<file path="src/rtl/riscv_pkg.sv">
// rtl/riscv_pkg.sv - shared RV32I types and constants for the MEM-stage load/store unit
package riscv_pkg;

    localparam int XLEN = 32;

    typedef enum logic [1:0] {
        IDLE = 2'd0,
        REQ  = 2'd1,
        RESP = 2'd2,
        DONE = 2'd3
    } lsu_state_t;

    localparam logic [2:0] F3_B  = 3'b000;
    localparam logic [2:0] F3_H  = 3'b001;
    localparam logic [2:0] F3_W  = 3'b010;
    localparam logic [2:0] F3_BU = 3'b100;
    localparam logic [2:0] F3_HU = 3'b101;

    // 011/110/111 have no RV32I load/store meaning; they complete as no-ops
    function automatic logic f3_legal(input logic [2:0] f3);
        return !((f3 == 3'b011) || (f3 == 3'b110) || (f3 == 3'b111));
    endfunction

endpackage

</file>
<file path="src/rtl/mem_lsu_if.sv">
// rtl/mem_lsu_if.sv - data-memory request/response bus between the LSU and memory
interface mem_lsu_if
    import riscv_pkg::*;
#(
    parameter int XLEN = riscv_pkg::XLEN
);
    logic            dmem_req;
    logic            dmem_we;
    logic [XLEN-1:0] dmem_addr;
    logic [XLEN-1:0] dmem_wdata;
    logic [3:0]      dmem_be;
    logic            dmem_ready;
    logic            dmem_rvalid;
    logic [XLEN-1:0] dmem_rdata;

    modport master (
        output dmem_req, dmem_we, dmem_addr, dmem_wdata, dmem_be,
        input  dmem_ready, dmem_rvalid, dmem_rdata
    );

    modport slave (
        input  dmem_req, dmem_we, dmem_addr, dmem_wdata, dmem_be,
        output dmem_ready, dmem_rvalid, dmem_rdata
    );
endinterface

</file>
<file path="src/rtl/lsu_align.sv">
// rtl/lsu_align.sv - byte-enable generation, store lane replication, load extract/extend
module lsu_align
    import riscv_pkg::*;
#(
    parameter int XLEN = riscv_pkg::XLEN
) (
    input  logic [2:0]      funct3,
    input  logic [1:0]      offset,
    input  logic [XLEN-1:0] wd,
    input  logic [XLEN-1:0] rdata,
    output logic [3:0]      be,
    output logic [XLEN-1:0] wdata,
    output logic [XLEN-1:0] load_data
);
    logic [XLEN-1:0] byte_lane;
    logic [XLEN-1:0] half_lane;

    // store side: size comes from funct3[1:0]; offsets below the access size are dropped
    always_comb begin
        be    = 4'b1111;
        wdata = wd;
        case (funct3[1:0])
            2'b00: begin
                be    = 4'b0001 << offset;
                wdata = {4{wd[7:0]}};
            end
            2'b01: begin
                be    = 4'b0011 << {offset[1], 1'b0};
                wdata = {2{wd[15:0]}};
            end
            default: begin
                be    = 4'b1111;
                wdata = wd;
            end
        endcase
    end

    // load side: shift the addressed lane down, then sign- or zero-extend
    always_comb begin
        byte_lane = rdata >> {offset, 3'b000};
        half_lane = rdata >> {offset[1], 4'b0000};
        case (funct3)
            F3_B:    load_data = {{24{byte_lane[7]}}, byte_lane[7:0]};
            F3_H:    load_data = {{16{half_lane[15]}}, half_lane[15:0]};
            F3_BU:   load_data = {24'd0, byte_lane[7:0]};
            F3_HU:   load_data = {16'd0, half_lane[15:0]};
            default: load_data = rdata;
        endcase
    end
endmodule

</file>
<file path="src/rtl/mem_lsu.sv">
// rtl/mem_lsu.sv - MEM-stage load/store unit FSM; optional LSU_MISALIGN_CHECK_EN
module mem_lsu
    import riscv_pkg::*;
#(
    parameter int XLEN = riscv_pkg::XLEN
) (
    input  logic            clk,
    input  logic            rst,
    input  logic            MemReadM,
    input  logic            MemWriteM,
    input  logic [2:0]      Funct3M,
    input  logic [XLEN-1:0] ALUResultM,
    input  logic [XLEN-1:0] WriteDataM,
    output logic [XLEN-1:0] ReadDataM,
    output logic            StallM,
    output logic            MisalignM,
    mem_lsu_if.master       dmem
);
    lsu_state_t      state_q, state_d;
    logic [XLEN-1:0] rdata_q, rdata_d;
    logic            req_q, req_d;
    logic            we_q, we_d;
    logic [XLEN-1:0] addr_q, addr_d;
    logic [XLEN-1:0] wdata_q, wdata_d;
    logic [3:0]      be_q, be_d;
    logic            mis_q, mis_d;

    logic            access;
    logic            legal;
    logic            misaligned;
    logic [3:0]      al_be;
    logic [XLEN-1:0] al_wdata;
    logic [XLEN-1:0] al_load;

    assign access = MemReadM | MemWriteM;
    assign legal  = f3_legal(Funct3M);

`ifdef LSU_MISALIGN_CHECK_EN
    // halfwords need addr[0]=0, words need addr[1:0]=0
    always_comb begin
        misaligned = 1'b0;
        case (Funct3M[1:0])
            2'b01:   misaligned = ALUResultM[0];
            2'b10:   misaligned = |ALUResultM[1:0];
            default: misaligned = 1'b0;
        endcase
    end
`else
    assign misaligned = 1'b0;
`endif

    lsu_align #(.XLEN(XLEN)) u_align (
        .funct3    (Funct3M),
        .offset    (ALUResultM[1:0]),
        .wd        (WriteDataM),
        .rdata     (dmem.dmem_rdata),
        .be        (al_be),
        .wdata     (al_wdata),
        .load_data (al_load)
    );

    // next-state logic; bus fields are captured on entry to REQ and zeroed on acceptance
    always_comb begin
        state_d = state_q;
        rdata_d = rdata_q;
        req_d   = req_q;
        we_d    = we_q;
        addr_d  = addr_q;
        wdata_d = wdata_q;
        be_d    = be_q;
        mis_d   = mis_q;
        case (state_q)
            IDLE: begin
                if (access) begin
                    if (!legal || misaligned) begin
                        state_d = DONE;
                        mis_d   = legal & misaligned;
                    end else begin
                        state_d = REQ;
                        req_d   = 1'b1;
                        we_d    = MemWriteM;
                        addr_d  = {ALUResultM[XLEN-1:2], 2'b00};
                        wdata_d = al_wdata;
                        be_d    = al_be;
                    end
                end
            end
            REQ: begin
                if (dmem.dmem_ready) begin
                    state_d = we_q ? DONE : RESP;
                    req_d   = 1'b0;
                    we_d    = 1'b0;
                    addr_d  = '0;
                    wdata_d = '0;
                    be_d    = 4'b0000;
                end
            end
            RESP: begin
                if (dmem.dmem_rvalid) begin
                    rdata_d = al_load;
                    state_d = DONE;
                end
            end
            default: begin
                state_d = IDLE;
                mis_d   = 1'b0;
            end
        endcase
    end

    // state and registered outputs; asynchronous reset returns everything to idle/zero
    always_ff @(posedge clk or posedge rst) begin
        if (rst) begin
            state_q <= IDLE;
            rdata_q <= '0;
            req_q   <= 1'b0;
            we_q    <= 1'b0;
            addr_q  <= '0;
            wdata_q <= '0;
            be_q    <= 4'b0000;
            mis_q   <= 1'b0;
        end else begin
            state_q <= state_d;
            rdata_q <= rdata_d;
            req_q   <= req_d;
            we_q    <= we_d;
            addr_q  <= addr_d;
            wdata_q <= wdata_d;
            be_q    <= be_d;
            mis_q   <= mis_d;
        end
    end

    assign StallM          = access & (state_q != DONE);
    assign ReadDataM       = rdata_q;
    assign MisalignM       = mis_q;
    assign dmem.dmem_req   = req_q;
    assign dmem.dmem_we    = we_q;
    assign dmem.dmem_addr  = addr_q;
    assign dmem.dmem_wdata = wdata_q;
    assign dmem.dmem_be    = be_q;
endmodule

</file>
<file path="src/flat_wrapper.sv">
// flat-port wrapper written by rule: the top's interface ports become plain ports
module mem_lsu_flat import riscv_pkg::*;
#(
    parameter int XLEN = riscv_pkg::XLEN
)
  (clk, rst, MemReadM, MemWriteM, Funct3M, ALUResultM, WriteDataM, ReadDataM, StallM, MisalignM, dmem_dmem_req, dmem_dmem_we, dmem_dmem_addr, dmem_dmem_wdata, dmem_dmem_be, dmem_dmem_ready, dmem_dmem_rvalid, dmem_dmem_rdata);
  mem_lsu_if #(.XLEN(XLEN)) dmem_i ();
  input  logic clk;
  input  logic rst;
  input  logic MemReadM;
  input  logic MemWriteM;
  input  logic [2:0] Funct3M;
  input  logic [XLEN-1:0] ALUResultM;
  input  logic [XLEN-1:0] WriteDataM;
  output logic [XLEN-1:0] ReadDataM;
  output logic StallM;
  output logic MisalignM;
  output wire logic [$bits(dmem_i.dmem_req)-1:0] dmem_dmem_req;
  output wire logic [$bits(dmem_i.dmem_we)-1:0] dmem_dmem_we;
  output wire logic [$bits(dmem_i.dmem_addr)-1:0] dmem_dmem_addr;
  output wire logic [$bits(dmem_i.dmem_wdata)-1:0] dmem_dmem_wdata;
  output wire logic [$bits(dmem_i.dmem_be)-1:0] dmem_dmem_be;
  input wire logic [$bits(dmem_i.dmem_ready)-1:0] dmem_dmem_ready;
  input wire logic [$bits(dmem_i.dmem_rvalid)-1:0] dmem_dmem_rvalid;
  input wire logic [$bits(dmem_i.dmem_rdata)-1:0] dmem_dmem_rdata;
  assign dmem_dmem_req = dmem_i.dmem_req;
  assign dmem_dmem_we = dmem_i.dmem_we;
  assign dmem_dmem_addr = dmem_i.dmem_addr;
  assign dmem_dmem_wdata = dmem_i.dmem_wdata;
  assign dmem_dmem_be = dmem_i.dmem_be;
  assign dmem_i.dmem_ready = dmem_dmem_ready;
  assign dmem_i.dmem_rvalid = dmem_dmem_rvalid;
  assign dmem_i.dmem_rdata = dmem_dmem_rdata;
  mem_lsu #(.XLEN(XLEN)) u_core (.clk(clk), .rst(rst), .MemReadM(MemReadM), .MemWriteM(MemWriteM), .Funct3M(Funct3M), .ALUResultM(ALUResultM), .WriteDataM(WriteDataM), .ReadDataM(ReadDataM), .StallM(StallM), .MisalignM(MisalignM), .dmem(dmem_i));
endmodule
</file>
<file path="config.mk">
export PLATFORM = ihp-sg13g2
export DESIGN_NAME = mem_lsu_flat
export DESIGN_NICKNAME = d
export VERILOG_FILES = /design/src/rtl/riscv_pkg.sv /design/src/rtl/mem_lsu_if.sv /design/src/rtl/lsu_align.sv /design/src/rtl/mem_lsu.sv /design/src/flat_wrapper.sv
export SDC_FILE = /design/constraint.sdc
export NUM_CORES = 1
export LEC_CHECK = 0
export ABC_AREA = 1
export BUFFER_PORTS_ARGS = -buffer_cell sg13g2_buf_2
export CELL_PAD_IN_SITES_DETAIL_PLACEMENT = 0
export CELL_PAD_IN_SITES_GLOBAL_PLACEMENT = 1
export CORE_AREA = 24 24 189 192
export CTS_BUF_LIST = sg13g2_buf_16
export DETAILED_ROUTE_END_ITERATION = 8
export DIE_AREA = 0 0 213 216
export GPL_TIMING_DRIVEN = 0
export HOLD_SLACK_MARGIN = 0.02
export PLACE_DENSITY_LB_ADDON = 0.1
export SLEW_MARGIN = 40
export SYNTH_ARGS = -nofsm -noshare
export SYNTH_HDL_FRONTEND = slang
export SYNTH_SLANG_ARGS = --single-unit
</file>
<file path="constraint.sdc">
create_clock -name clk -period 7.1 [get_ports clk]
set_clock_uncertainty 0.2 [all_clocks]
set_input_delay 1.42 -clock clk [delete_from_list [all_inputs] [get_ports clk]]
set_output_delay 1.42 -clock clk [all_outputs]
set_load 0.1 [all_outputs]
</file>
# After elaboration in Yosys (flattened, before gate mapping)
# Cells that the tools add are included.
# W data, S select, Z words.
# word_totals
reg_bits	105
latchBits	0
ramBits	0
romBits	0
in_bits	105
out_inout_bits	104
memories	0
# op_classes
addsub	0
mul	0
n_div	0
n_lt_le_gt_ge	0
eq_ne	15
shift	4
n_mux	30
bitwise	3
n_reduce_logical	11
# op_table
op	count
$pmux W32 S2	3
$mux W32	5
$pmux W32 S4	1
$shr A32 B5 Y16	1
$shr A32 B5 Y8	1
$pmux W4 S2	2
$eq A3 B3 Y1 const B	4
$mux W4	3
$mux W1	8
$mux W2	4
$ne A2 B2 Y1 const B	4
$pmux W1 S2	3
$pmux W2 S3	1
$reduce_and A3 Y1	2
$eq A2 B1 Y1 const B	2
$logic_not A2 Y1	2
$ne A2 B1 Y1 const B	2
$reduce_and A4 Y1	1
$shl A1 B2 Y4 const A	1
$shl A2 B2 Y4 const A	1
$eq A3 B1 Y1 const B	1
$eq A3 B2 Y1 const B	1
$logic_not A3 Y1	1
$eq A2 B2 Y1 const B	1
7 further kinds	8

# Longest topological paths before layout
# Gate-level depths: netlist (run 1).
# depth
ltp_word	6
depth_mapped	12
ltp_nobuf	9

# Hierarchy
# Synthesis (run 1) repeated with hierarchy kept, for this count alone.
# unflattened
hier_cells	598
hier_area_um2	9445.5
# by_module_without_submodules
module	n_inst	cells_each	area_each_um2
mem_lsu	1	392	7671.3
lsu_align	1	206	1774.2

# Least setup slack after synthesis (run 1)
# OpenSTA, ideal clock, no wires.
# synth_timing
kind	input-to-output
from	input port MemReadM
to	output port StallM
t_arrival_ps	2061
required_time_ps	5480
setup_slack_ps	3419
stages	2
path_buffers	0
path_cell_list	nor2_1 -> nor2b_1
# synth_via
elab_chain_cells	2
# synth_lines
item	line	rtl
start, declared	flat_wrapper.sv:10	input logic MemReadM;
$or A1 B1 Y1	mem_lsu.sv:35	assign access = MemReadM | MemWriteM;
$and A1 B1 Y1	mem_lsu.sv:134	assign StallM = access & (state_q != DONE);
end, declared	flat_wrapper.sv:16	output logic StallM;
# No other way between the ends.

# Final worst setup path (run 1)
# layout_timing
from	input port MemWriteM
to	output port StallM
# layout_via
elab_chain_cells	2
# layout_lines
item	line	rtl
start, declared	flat_wrapper.sv:11	input logic MemWriteM;
$or A1 B1 Y1	mem_lsu.sv:35	
$and A1 B1 Y1	mem_lsu.sv:134	
# No other way between the ends.

==> results of run 1 <==
## where the power goes
group	internal (µW)	switching, µW
combinational	345	1200
sequential	1140	81.3
clock	350	173
total	1840	1450
## per-stage QoR
stage	cell area, µm²	util, %
3_3_place_gp	11300	42.1
4_1_cts	12400	46.5
5_1_grt	12400	46.5
6_report	12400	46.5
3_5_place_dp	11600	43.4
2_1_floorplan	9400	-
## cell usage after synthesis (all sizes together) (4+ instances only)
library cell    n
a21o            6
a21oi          34
a221oi          6
a22oi          13
buf            39
dfrbpq        102
inv            79
nand2         113
nand2b         30
nand3          11
nor2           27
nor2b          37
nor3            4
o21ai          99
## worst max-delay path: cells and delay by family
kind / cells / cell delay (ns)
AND/OR/NAND/NOR: 2 / 0.14
buffers and inverters: 2 / 0.25
## layer usage
layer / wire length (µm) / part of all wire, % / vias up / GRT usage [%]
Metal5: 0 / 0 / - / 0
Metal4: 231 / 0.81 / 0 / 0
Metal3: 13600 / 48 / 48 / 14.0
Metal2: 14700 / 51 / 2234 / 19.5
Metal1: - / - / 2579 / -
## sequential cells by signal, summed over array words and instances (netlist names)
register and cells:
u_core.ReadDataM 32, u_core.dmem.dmem_wdata 32, u_core.dmem.dmem_addr 30, u_core.dmem.dmem_be 4, u_core.state_q 2, u_core.dmem.dmem_req 1, u_core.dmem.dmem_we 1
## final timing paths
path | depth (start not counted) | end | slack [ns]
max reg2reg | 9 | u_core.dmem.dmem_addr[4] | 5.36
min | 2 | u_core.dmem.dmem_wdata[16] | 0.08
min reg2reg | 2 | u_core.dmem.dmem_wdata[16] | 0.08
min in group asynchronous | 3 | u_core.dmem.dmem_wdata[13] | 1.43
max in group asynchronous | 5 | u_core.dmem.dmem_addr[2] | 4.64
max | 4 | StallM | 3.66
## final cells by class
class | instances | area, µm² | area share, %
clock buffer | 17 | 771 | 6.19
timing repair buffer | 255 | 2220 | 17.8
inverter | 79 | 466 | 3.75
multi-input combinational | 384 | 3430 | 27.6
clock inverter | 10 | 54.4 | 0.437
sequential | 102 | 5000 | 40.1
buffer | 39 | 486 | 3.91
tie | 3 | 21.8 | 0.175
## logic make-up after synthesis
| family | synth area share [%] |
|---|---|
| flip-flops | 53.2 |
| AO/OA/AOI/OAI | 16.1 |
| other | 0.0773 |
| buffers and inverters | 10.1 |
| AND/OR/NAND/NOR | 20.4 |
==> summary.md, run 1 <==
| Metric | Value |
|---|---|
| Routed WL per cell | about 32 µm |
| Largest net degree at the start of global routing | 17 |
| Clock Sinks | 102 |
| Worst-path fanout max | 2 |
| Worst-Skew Late Latency | 0.22 ns |
| Status | complete, but fails checks |
| Hold_ws | between 0.08 and 0.09 ns |
| Cts hold-fix bufs | 0 |
| HPWL Detailed | approximately 24 mm |
| Layout cell share with drive strength beyond 1 | between 30% and 40% |
| Buffers on Ports | 204 |
| Initial antenna violation count | 0 |
| First-pass GRT wire length | roughly 41 mm |
| Root buf cell | buf_16 |
| Reg2Reg Launch Point | u_core.state_q[0] |
| Tightest Pin Transition | around 0.33 ns |
| Unique cell type count in the Yosys netlist | 27 |
| Most frequent CP cell | buf_2 |
| Sequential share of the synthesized area | 53.2% |
| Yosys reg bits | slightly above 100 |
| CTS tree | built |
| Leading cell types in the layout, fill and taps excluded | buf_2, nand2_1, dfrbpq_1, o21ai_1, inv_1 |
| Slowest cell delay on critical path | between 0.15 and 0.2 ns |
| Placed insts | 862 |
| Commonest non-fill, non-tap cell in the layout | buf_2 |
| Clk slew on worst S/H paths | around 0.030 ns |
| Nets@finish | a little under 1000 |
| Drt pass-1 iters | 4 |
| DRC viols | 0 |
| Critical path capture point type | output port |
| Slew headroom | 86.9% |
| Post_cts resized | 0 |
| Final GP Congestion | about 0.57 |
| Gr ovfl total | 0 |
| P_leak | roughly 0.96 µW |
| Inserted Clock Buffers | 17 |
| Worst Path Required | between 5 and 6 ns |
| Syn_area_per_cell | roughly 16 µm² |
| Max H-tree Level | 4 |
| Top post-synthesis cells by area | dfrbpq_1, o21ai_1, nand2_1 |
| Final setup violation count | 0 |
| Arrival time worst endpoint | 1.82 ns |
| Part of the cycle the worst path needs | 48.5% |
| Worst slack, placed | between 3 and 4 ns |
| CP Cell Sequence | buf_2 > nor2_1 > nor2b_1 > buf_2 |
| Post-synthesis cell area | between 9000 and 10000 µm² |
| Die area | about 46000 µm² |
| Ys flop type | dfrbpq_1 |
| P per Cell Area | around 260 nW/µm² |
| Final ANT Viol Nets | 0 |
| Hold Path Class | flip-flop to flip-flop |
| Final hold vios | 0 |
| Vias/cell | roughly 5.5 |
| F_max | around 0.29 GHz |
| Filler instances | between 1500 and 2000 |
| Die X | between 200 and 250 µm |
| Max stage delay cell, worst path | buf_2 |
| Setup CP Type | input pin to output port |
| Startpoint of the most critical hold path | u_core.dmem.dmem_wdata[16] |
| Largest area contributor in the synthesized netlist | dfrbpq_1 |
| Die Ht | roughly 220 µm |
| Setup crit start kind | input pin |
| Failing checks | max-fanout violations |
| Total Routing Usage GR | under 10% |
| Pins over their fanout limit | 1 |
| Iteration-0 DRC Markers | between 150 and 200 |
| Longest Clk Path Bufs | 2 |
| Setup bufs post-CTS | 0 |
| Vias in the first global route | about 5400 |
| Worst VDD drop | between 5000 and 6000 µV |
| Max cap viols | 0 |
| Fin crit period | about 3.4 ns |
| N_diodes | 0 |
| Starting Density | approximately a third |
| Final wirelength | 28.6 mm |
| Via count | 4861 |
| Syn-to-layout area delta | 32.6% |
| Well Taps | 0 |
| Yosys warns | 1 |
| Top cell type's share of synthesized area | between 50% and 60% |
| Row count | between 40 and 50 |
| # IOs | between 200 and 250 |
| Final TNS setup | 0 ns |
| Final worst-path setup slack | approximately 3.7 ns |
| Max Slew Vio Count | 0 |
| RSZ-0062 raised after global routing | no |
| Power Total | 3290 µW |
| Non-Filler Instances | between 800 and 900 |
| Core area | 26800 µm² |
| CP startpoint | MemWriteM |
| Syn Inst Count | about 610 |
Power figures use the tool's default switching activity.
==> run 2: changes to the inputs <==
- ABC_AREA: 1 -> 0
- CORE_AREA: 24 24 189 192 -> 24 24 190 193
- DIE_AREA: 0 0 213 216 -> 0 0 214 217
- clock period: 7.1 -> 3 ns (I/O delays scaled with it)
==> summary.md, run 2 <==
| Metric | Value |
|---|---|
| Tightest Pin Transition | 0.306 ns |
| Sequential share of the synthesized area | 52.7% |
| Core area | between 20000 and 30000 µm² |
| Top cell type's share of synthesized area | 52.7% |
| Worst-Skew Late Latency | ~0.22 ns |
| Multi-input combinational cell area | 3440 µm² |
| Row count | 44 |
| Metal4 GRT Util | 0% |
| CP Cell Sequence | buf_2 > nor2_1 > nor2_1 > buf_2 |
| Max H-tree Level | 4 |
| Post_cts resized | 0 |
| Buffers on Ports | between 200 and 250 |
| Final hold vios | 0 |
| Slowest cell delay on critical path | roughly 0.23 ns |
| Largest net degree at the start of global routing | 17 |
| Root buf cell | buf_16 |
| DRC viols | 0 |
| Well Taps | 0 |
| Final wirelength | 28.6 mm |
| Longest Clk Path Bufs | 2 |
| Cts hold-fix bufs | 0 |
| Top-count cell post-synth | dfrbpq_1 |
| N_diodes | 0 |
| Power Total | around 7300 µW |
| Sw frac | between 40% and 50% |
| Failing checks | max-fanout violations |
| Die area | about 46000 µm² |
| Syn_area_per_cell | roughly 17 µm² |
| Max stage delay cell, worst path | buf_2 |
| Psw | between 3000 and 4000 µW |
| Flop pwr share | approximately 38% |
| Syn-to-layout area delta | 32.0% |
| Metal3 GRT Util | 14.2% |
| Part of the cycle the worst path needs | 60.4% |
| Clk slew on worst S/H paths | approximately 0.03 ns |
| Final setup violation count | 0 |
| Critical path capture point type | output port |
| Max Slew Vio Count | 0 |
| Worst-path fanout max | 4 |
| CTS tree | built |
| Post-synthesis cell area | about 9500 µm² |
| P per Cell Area | 582 nW/µm² |
| Final ANT Viol Nets | 0 |
| Top cells by count, synth | dfrbpq_1, nand2_1, inv_1 |
| GR peak layer | Metal2 |
| Final GP Congestion | 0.579 |
| Yosys warns | 1 |
| Slew headroom | between 80% and 90% |
| Setup CP Type | input pin to output port |
| Pins over their fanout limit | 1 |
| Status | complete, but fails checks |
| Setup bufs post-CTS | 0 |
| Starting Density | approximately a third |
| Clock Sinks | 102 |
| Non-Filler Instances | between 800 and 900 |
| Top post-synthesis cells by area | dfrbpq_1, nand2_1, o21ai_1 |
| Internal | roughly 4200 µW |
| Worst Path Required | 2.20 ns |
| F_max | between 0.5 and 0.6 GHz |
| HPWL Detailed | 23.9 mm |
| Post-route design area | around 13000 µm² |
| Fin crit period | 1.81 ns |
| Largest area contributor in the synthesized netlist | dfrbpq_1 |
| RSZ-0062 raised after global routing | no |
| Clock share of power | 17.1% |
| Ys flop type | dfrbpq_1 |
| Gr ovfl total | 0 |
| Metal2 Use GR | 18.9% |
| First-pass GRT wire length | 41.1 mm |
| Unique cell type count in the Yosys netlist | 28 |
| Die X | about 210 µm |
| Initial antenna violation count | 0 |
| Inserted Clock Buffers | 17 |
| Iteration-0 DRC Markers | 158 |
| Filler instances | approximately 1700 |
| Vias in the first global route | 5270 |
| Drt pass-1 iters | 4 |
| Max cap viols | 0 |
| Die Ht | roughly 220 µm |
| Placed insts | 819 |
| P_leak | just over 1 µW |
| Yosys reg bits | just over 100 |
| # IOs | 209 |
| Routed WL per cell | between 30 and 40 µm |
| Via count | 4805 |
| Reg area | roughly 5000 µm² |
| Syn Inst Count | about 570 |
| Leading cell types in the layout, fill and taps excluded | buf_2, dfrbpq_1, nand2_1, inv_1, buf_1 |
| Worst slack, placed | 0.949 ns |
| Cell Area, Placed | roughly 12000 µm² |
| Setup crit start kind | input pin |
| Final worst-path setup slack | 1.19 ns |
| Nets@finish | roughly 940 |
| Vias/cell | about 5.7 |
| Comb pwr share | about 45% |
| Worst VDD drop | 10000 µV |
| Arrival time worst endpoint | between 1 and 1.5 ns |
| Total Routing Usage GR | around 8.2% |
| Layout cell share with drive strength beyond 1 | between 30% and 40% |
| Commonest non-fill, non-tap cell in the layout | buf_2 |
| Hold Path Class | flip-flop to flip-flop |
-- run 2: worst paths after layout --
path                                           startpoint                    endpoint  slack [ns]  cells past startpoint
worst max-delay path                            MemWriteM                      StallM        1.19                      4
worst min-delay path            u_core.dmem.dmem_wdata[5]   u_core.dmem.dmem_wdata[5]        0.09                      2
worst max register to register          u_core.state_q[0]        u_core.ReadDataM[16]        1.41                      9
worst min register to register  u_core.dmem.dmem_wdata[5]   u_core.dmem.dmem_wdata[5]        0.09                      2
max in group asynchronous                             rst        u_core.ReadDataM[17]        1.21                      5
min in group asynchronous                             rst  u_core.dmem.dmem_wdata[15]        0.64                      3
-- run 2: layout make-up --
| cell class | count | share of cell area (%) |
|---|---|---|
| inverter | 66 | 2.88 |
| clock inverter | 10 | 0.435 |
| tie | 3 | 0.174 |
| sequential | 102 | 39.9 |
| buffer | 46 | 5.43 |
| multi-input combinational | 350 | 27.5 |
| clock buffer | 17 | 6.16 |
| timing repair buffer | 252 | 17.5 |
-- run 2: cells by family (layout without fill, tap and decap cells) --
kind of cell	Yosys count	after routing	synth area share [%]
buffers and inverters	112	391	11.0
AND/OR/NAND/NOR	182	182	15.7
flip-flops	102	102	52.7
AO/OA/AOI/OAI	147	147	16.5
multiplexers	21	21	4.02
other	1	3	0.0765
-- run 2: per-layer routing --
layer	routed length, µm	up-vias
Metal3	14100	51
Metal1	-	2512
Metal5	13	-
Metal2	14200	2238
Metal4	315	4
-- run 2: metrics by stage --
stage / TNS [ns] / hold slack (ns) / util (%)
floorplan: 0 / 0.206 / -
global placement: -58.28 / 0.0845 / 41.1
detailed placement: 0 / 0.0884 / 42.5
CTS: 0 / 0.0978 / 45.5
global route: 0 / 0.107 / 45.5
finish: 0 / 0.0935 / 45.5
-- run 2: critical path: cells and delay by family --
kind          cells  cell delay [ns]
buf+inv           2             0.30
simple gates      2             0.10
-- run 2: power groups by stage --
stage	Clock, µW	Sequential [µW]	Combinational [µW]
detailed placement	0	2780	3310
global placement	0	2780	3250
global route	1320	2800	3450
floorplan	0	4510	794
finish	1250	2760	3280
CTS	1280	2770	3320
==> run 3: changes to the inputs <==
- ABC_AREA: 0 -> 1
- CORE_AREA: 24 24 190 193 -> 24 24 189 192
- DIE_AREA: 0 0 214 217 -> 0 0 213 216
- clock period: 3 -> 1.8 ns (I/O delays scaled with it)
==> summary.md, run 3 (synthesis gave the netlist of run 1 again) <==
| Metric | Value |
|---|---|
| Longest Clk Path Bufs | 2 |
| Nets@finish | 987 |
| Critical path capture point type | flip-flop |
| N_diodes | 0 |
| Cell depth of the worst flop-to-flop path | 10 |
| Max stage delay cell, worst path | dfrbpq_1 |
| Starting Density | 35.1% |
| Well Taps | 0 |
| Max Slew Vio Count | 0 |
| RSZ-0062 raised after global routing | no |
| Layout cell share with drive strength beyond 1 | approximately a third |
| Iteration-0 DRC Markers | approximately 180 |
| Status | complete, but fails checks |
| Final setup violation count | 0 |
| Final wirelength | 28.3 mm |
| Hold Path Stages | 2 |
| Fin crit period | approximately 1.7 ns |
| # IOs | ~210 |
| Slew headroom | ~90% |
| Die Ht | approximately 220 µm |
| Hold Path Class | flip-flop to flip-flop |
| Clk slew on worst S/H paths | about 0.030 ns |
| Startpoint of the most critical hold path | u_core.dmem.dmem_addr[14] |
| CTS tree | built |
| P_leak | 0.960 µW |
| Root buf cell | buf_16 |
| CP startpoint | u_core.state_q[1] |
| CP Depth | 10 |
| Drt pass-1 iters | 4 |
| Slowest cell delay on critical path | approximately 0.23 ns |
| Top delay family on crit path | buffers and inverters |
| Leading cell types in the layout, fill and taps excluded | buf_2, nand2_1, dfrbpq_1, o21ai_1, inv_1 |
| Worst Path Required | 1.70 ns |
| DRC viols | 0 |
| Reg2Reg Launch Point | u_core.state_q[1] |
| Worst-path fanout max | 8 |
| First-pass GRT wire length | 40.8 mm |
| Arrival time worst endpoint | between 1.5 and 2 ns |
| Tightest Pin Transition | 0.253 ns |
| Vias in the first global route | 5342 |
| Setup crit start kind | flip-flop |
| P per Cell Area | 1040 nW/µm² |
| Initial antenna violation count | 0 |
| HPWL Detailed | about 24 mm |
| Reg area | ~5000 µm² |
| Die X | around 210 µm |
| Sum of buffers and inverters on the critical path | 7 |
| Final worst-path setup slack | 0.146 ns |
| Power Total | roughly 13000 µW |
| CP Cell Sequence | inv_1 > nor3_1 > buf_2 > inv_2 > buf_4 > buf_1 > buf_4 > buf_1 > nand2b_1 > nor2b_2 |
| Final hold vios | 0 |
| Buffers on Ports | ~200 |
| Core area | about 27000 µm² |
| Filler instances | 1694 |
| Largest net degree at the start of global routing | 17 |
| Worst slack, placed | -0.448 ns |
| F_max | approximately 0.60 GHz |
| Max cap viols | 0 |
| Cts hold-fix bufs | 0 |
| Gr ovfl total | 0 |
| Routed WL per cell | approximately 32 µm |
| Via count | 4890 |
| Row count | between 40 and 50 |
| Vias/cell | around 5.5 |
| Setup CP Type | flip-flop to flip-flop |
| Total Routing Usage GR | 8.12% |
| Pins over their fanout limit | 1 |
| Worst-Skew Late Latency | 0.22 ns |
| Failing checks | max-fanout violations |
| Commonest non-fill, non-tap cell in the layout | buf_2 |
| Worst VDD drop | 12000 µV |
| Multi-input combinational cell area | around 3400 µm² |
| Final ANT Viol Nets | 0 |
| Final GP Congestion | between 0.5 and 0.6 |
| Clock Sinks | ~100 |
| Die area | ~46000 µm² |
| Inserted Clock Buffers | 17 |
| Max H-tree Level | 4 |
| Part of the cycle the worst path needs | about 90% |
| Syn-to-layout area delta | 32.9% |
-- run 3: changes by cell type in the layout (fill, tap and decap cells not counted), moves of 9 or more --
cell and change:
nand2_1 +21, buf_8 -11, nor2b_2 +20, or3_1 -9
o21ai_1 +48, buf_4 +13, a21o_1 -28, mux2_1 -21
a22oi_1 -10, nand3_1 -13, nand2b_1 +26
-- run 3: power by group --
group / internal, µW / total [µW] / switching, µW
registers: 4510 / 4850 / 332
clock network: 1380 / 2070 / 688
logic: 1370 / 6070 / 4700
-- run 3: what timing repair did --
item / CTS / global route
setup buffers: 1 / 0
gates resized for setup: 4 / 4
pin swaps: 1 / 1
setup endpoints to repair: 11 / 17
-- run 3: layout make-up --
class | instances | area share (%)
Clock buffer | 17 | 6.18
Multi-Input combinational cell | 384 | 27.5
Inverter | 79 | 3.75
Buffer | 39 | 3.90
Tie cell | 3 | 0.175
Sequential cell | 102 | 40.1
Timing Repair Buffer | 256 | 18.0
Clock inverter | 10 | 0.436
-- run 3: worst reg2reg max path, stage delays in order, from the launching register on --
cell and delay [ns]:
dfrbpq_1 0.23, inv_1 0.07, nor3_1 0.11, buf_2 0.17
inv_2 0.06, buf_4 0.08, buf_1 0.14, buf_4 0.13
buf_1 0.17, nand2b_1 0.08, nor2b_2 0.11
-- run 3: worst paths after layout --
check	to	slack (ns)
setup / recovery	u_core.ReadDataM[28]	0.15
hold / removal	u_core.dmem.dmem_addr[14]	0.08
setup reg to reg	u_core.ReadDataM[28]	0.15
hold reg to reg	u_core.dmem.dmem_addr[14]	0.08
max in group asynchronous	u_core.dmem.dmem_addr[21]	0.29
min in group asynchronous	u_core.dmem.dmem_wdata[13]	0.44
-- run 3: layer usage --
layer | track usage, % | vias up | routed length (µm)
Metal4 | 0 | 2 | 270
Metal3 | 14.1 | 65 | 13700
Metal5 | 0 | - | 5
Metal2 | 18.8 | 2245 | 14300
Metal1 | - | 2578 | -
-- run 3: through the flow --
step | util [%] | hold slack [ns] | area (µm²) | setup TNS (ns) | cells
floorplan | - | 0.128 | 9400 | 0 | 607
global placement | 42.1 | 0.0774 | 11300 | -33.22 | 811
detailed placement | 43.4 | 0.0796 | 11600 | -12.14 | 862
CTS | 46.6 | 0.0884 | 12500 | 0 | 890
global route | 46.6 | 0.0970 | 12500 | 0 | 890
finish | 46.6 | 0.0849 | 12500 | 0 | 890
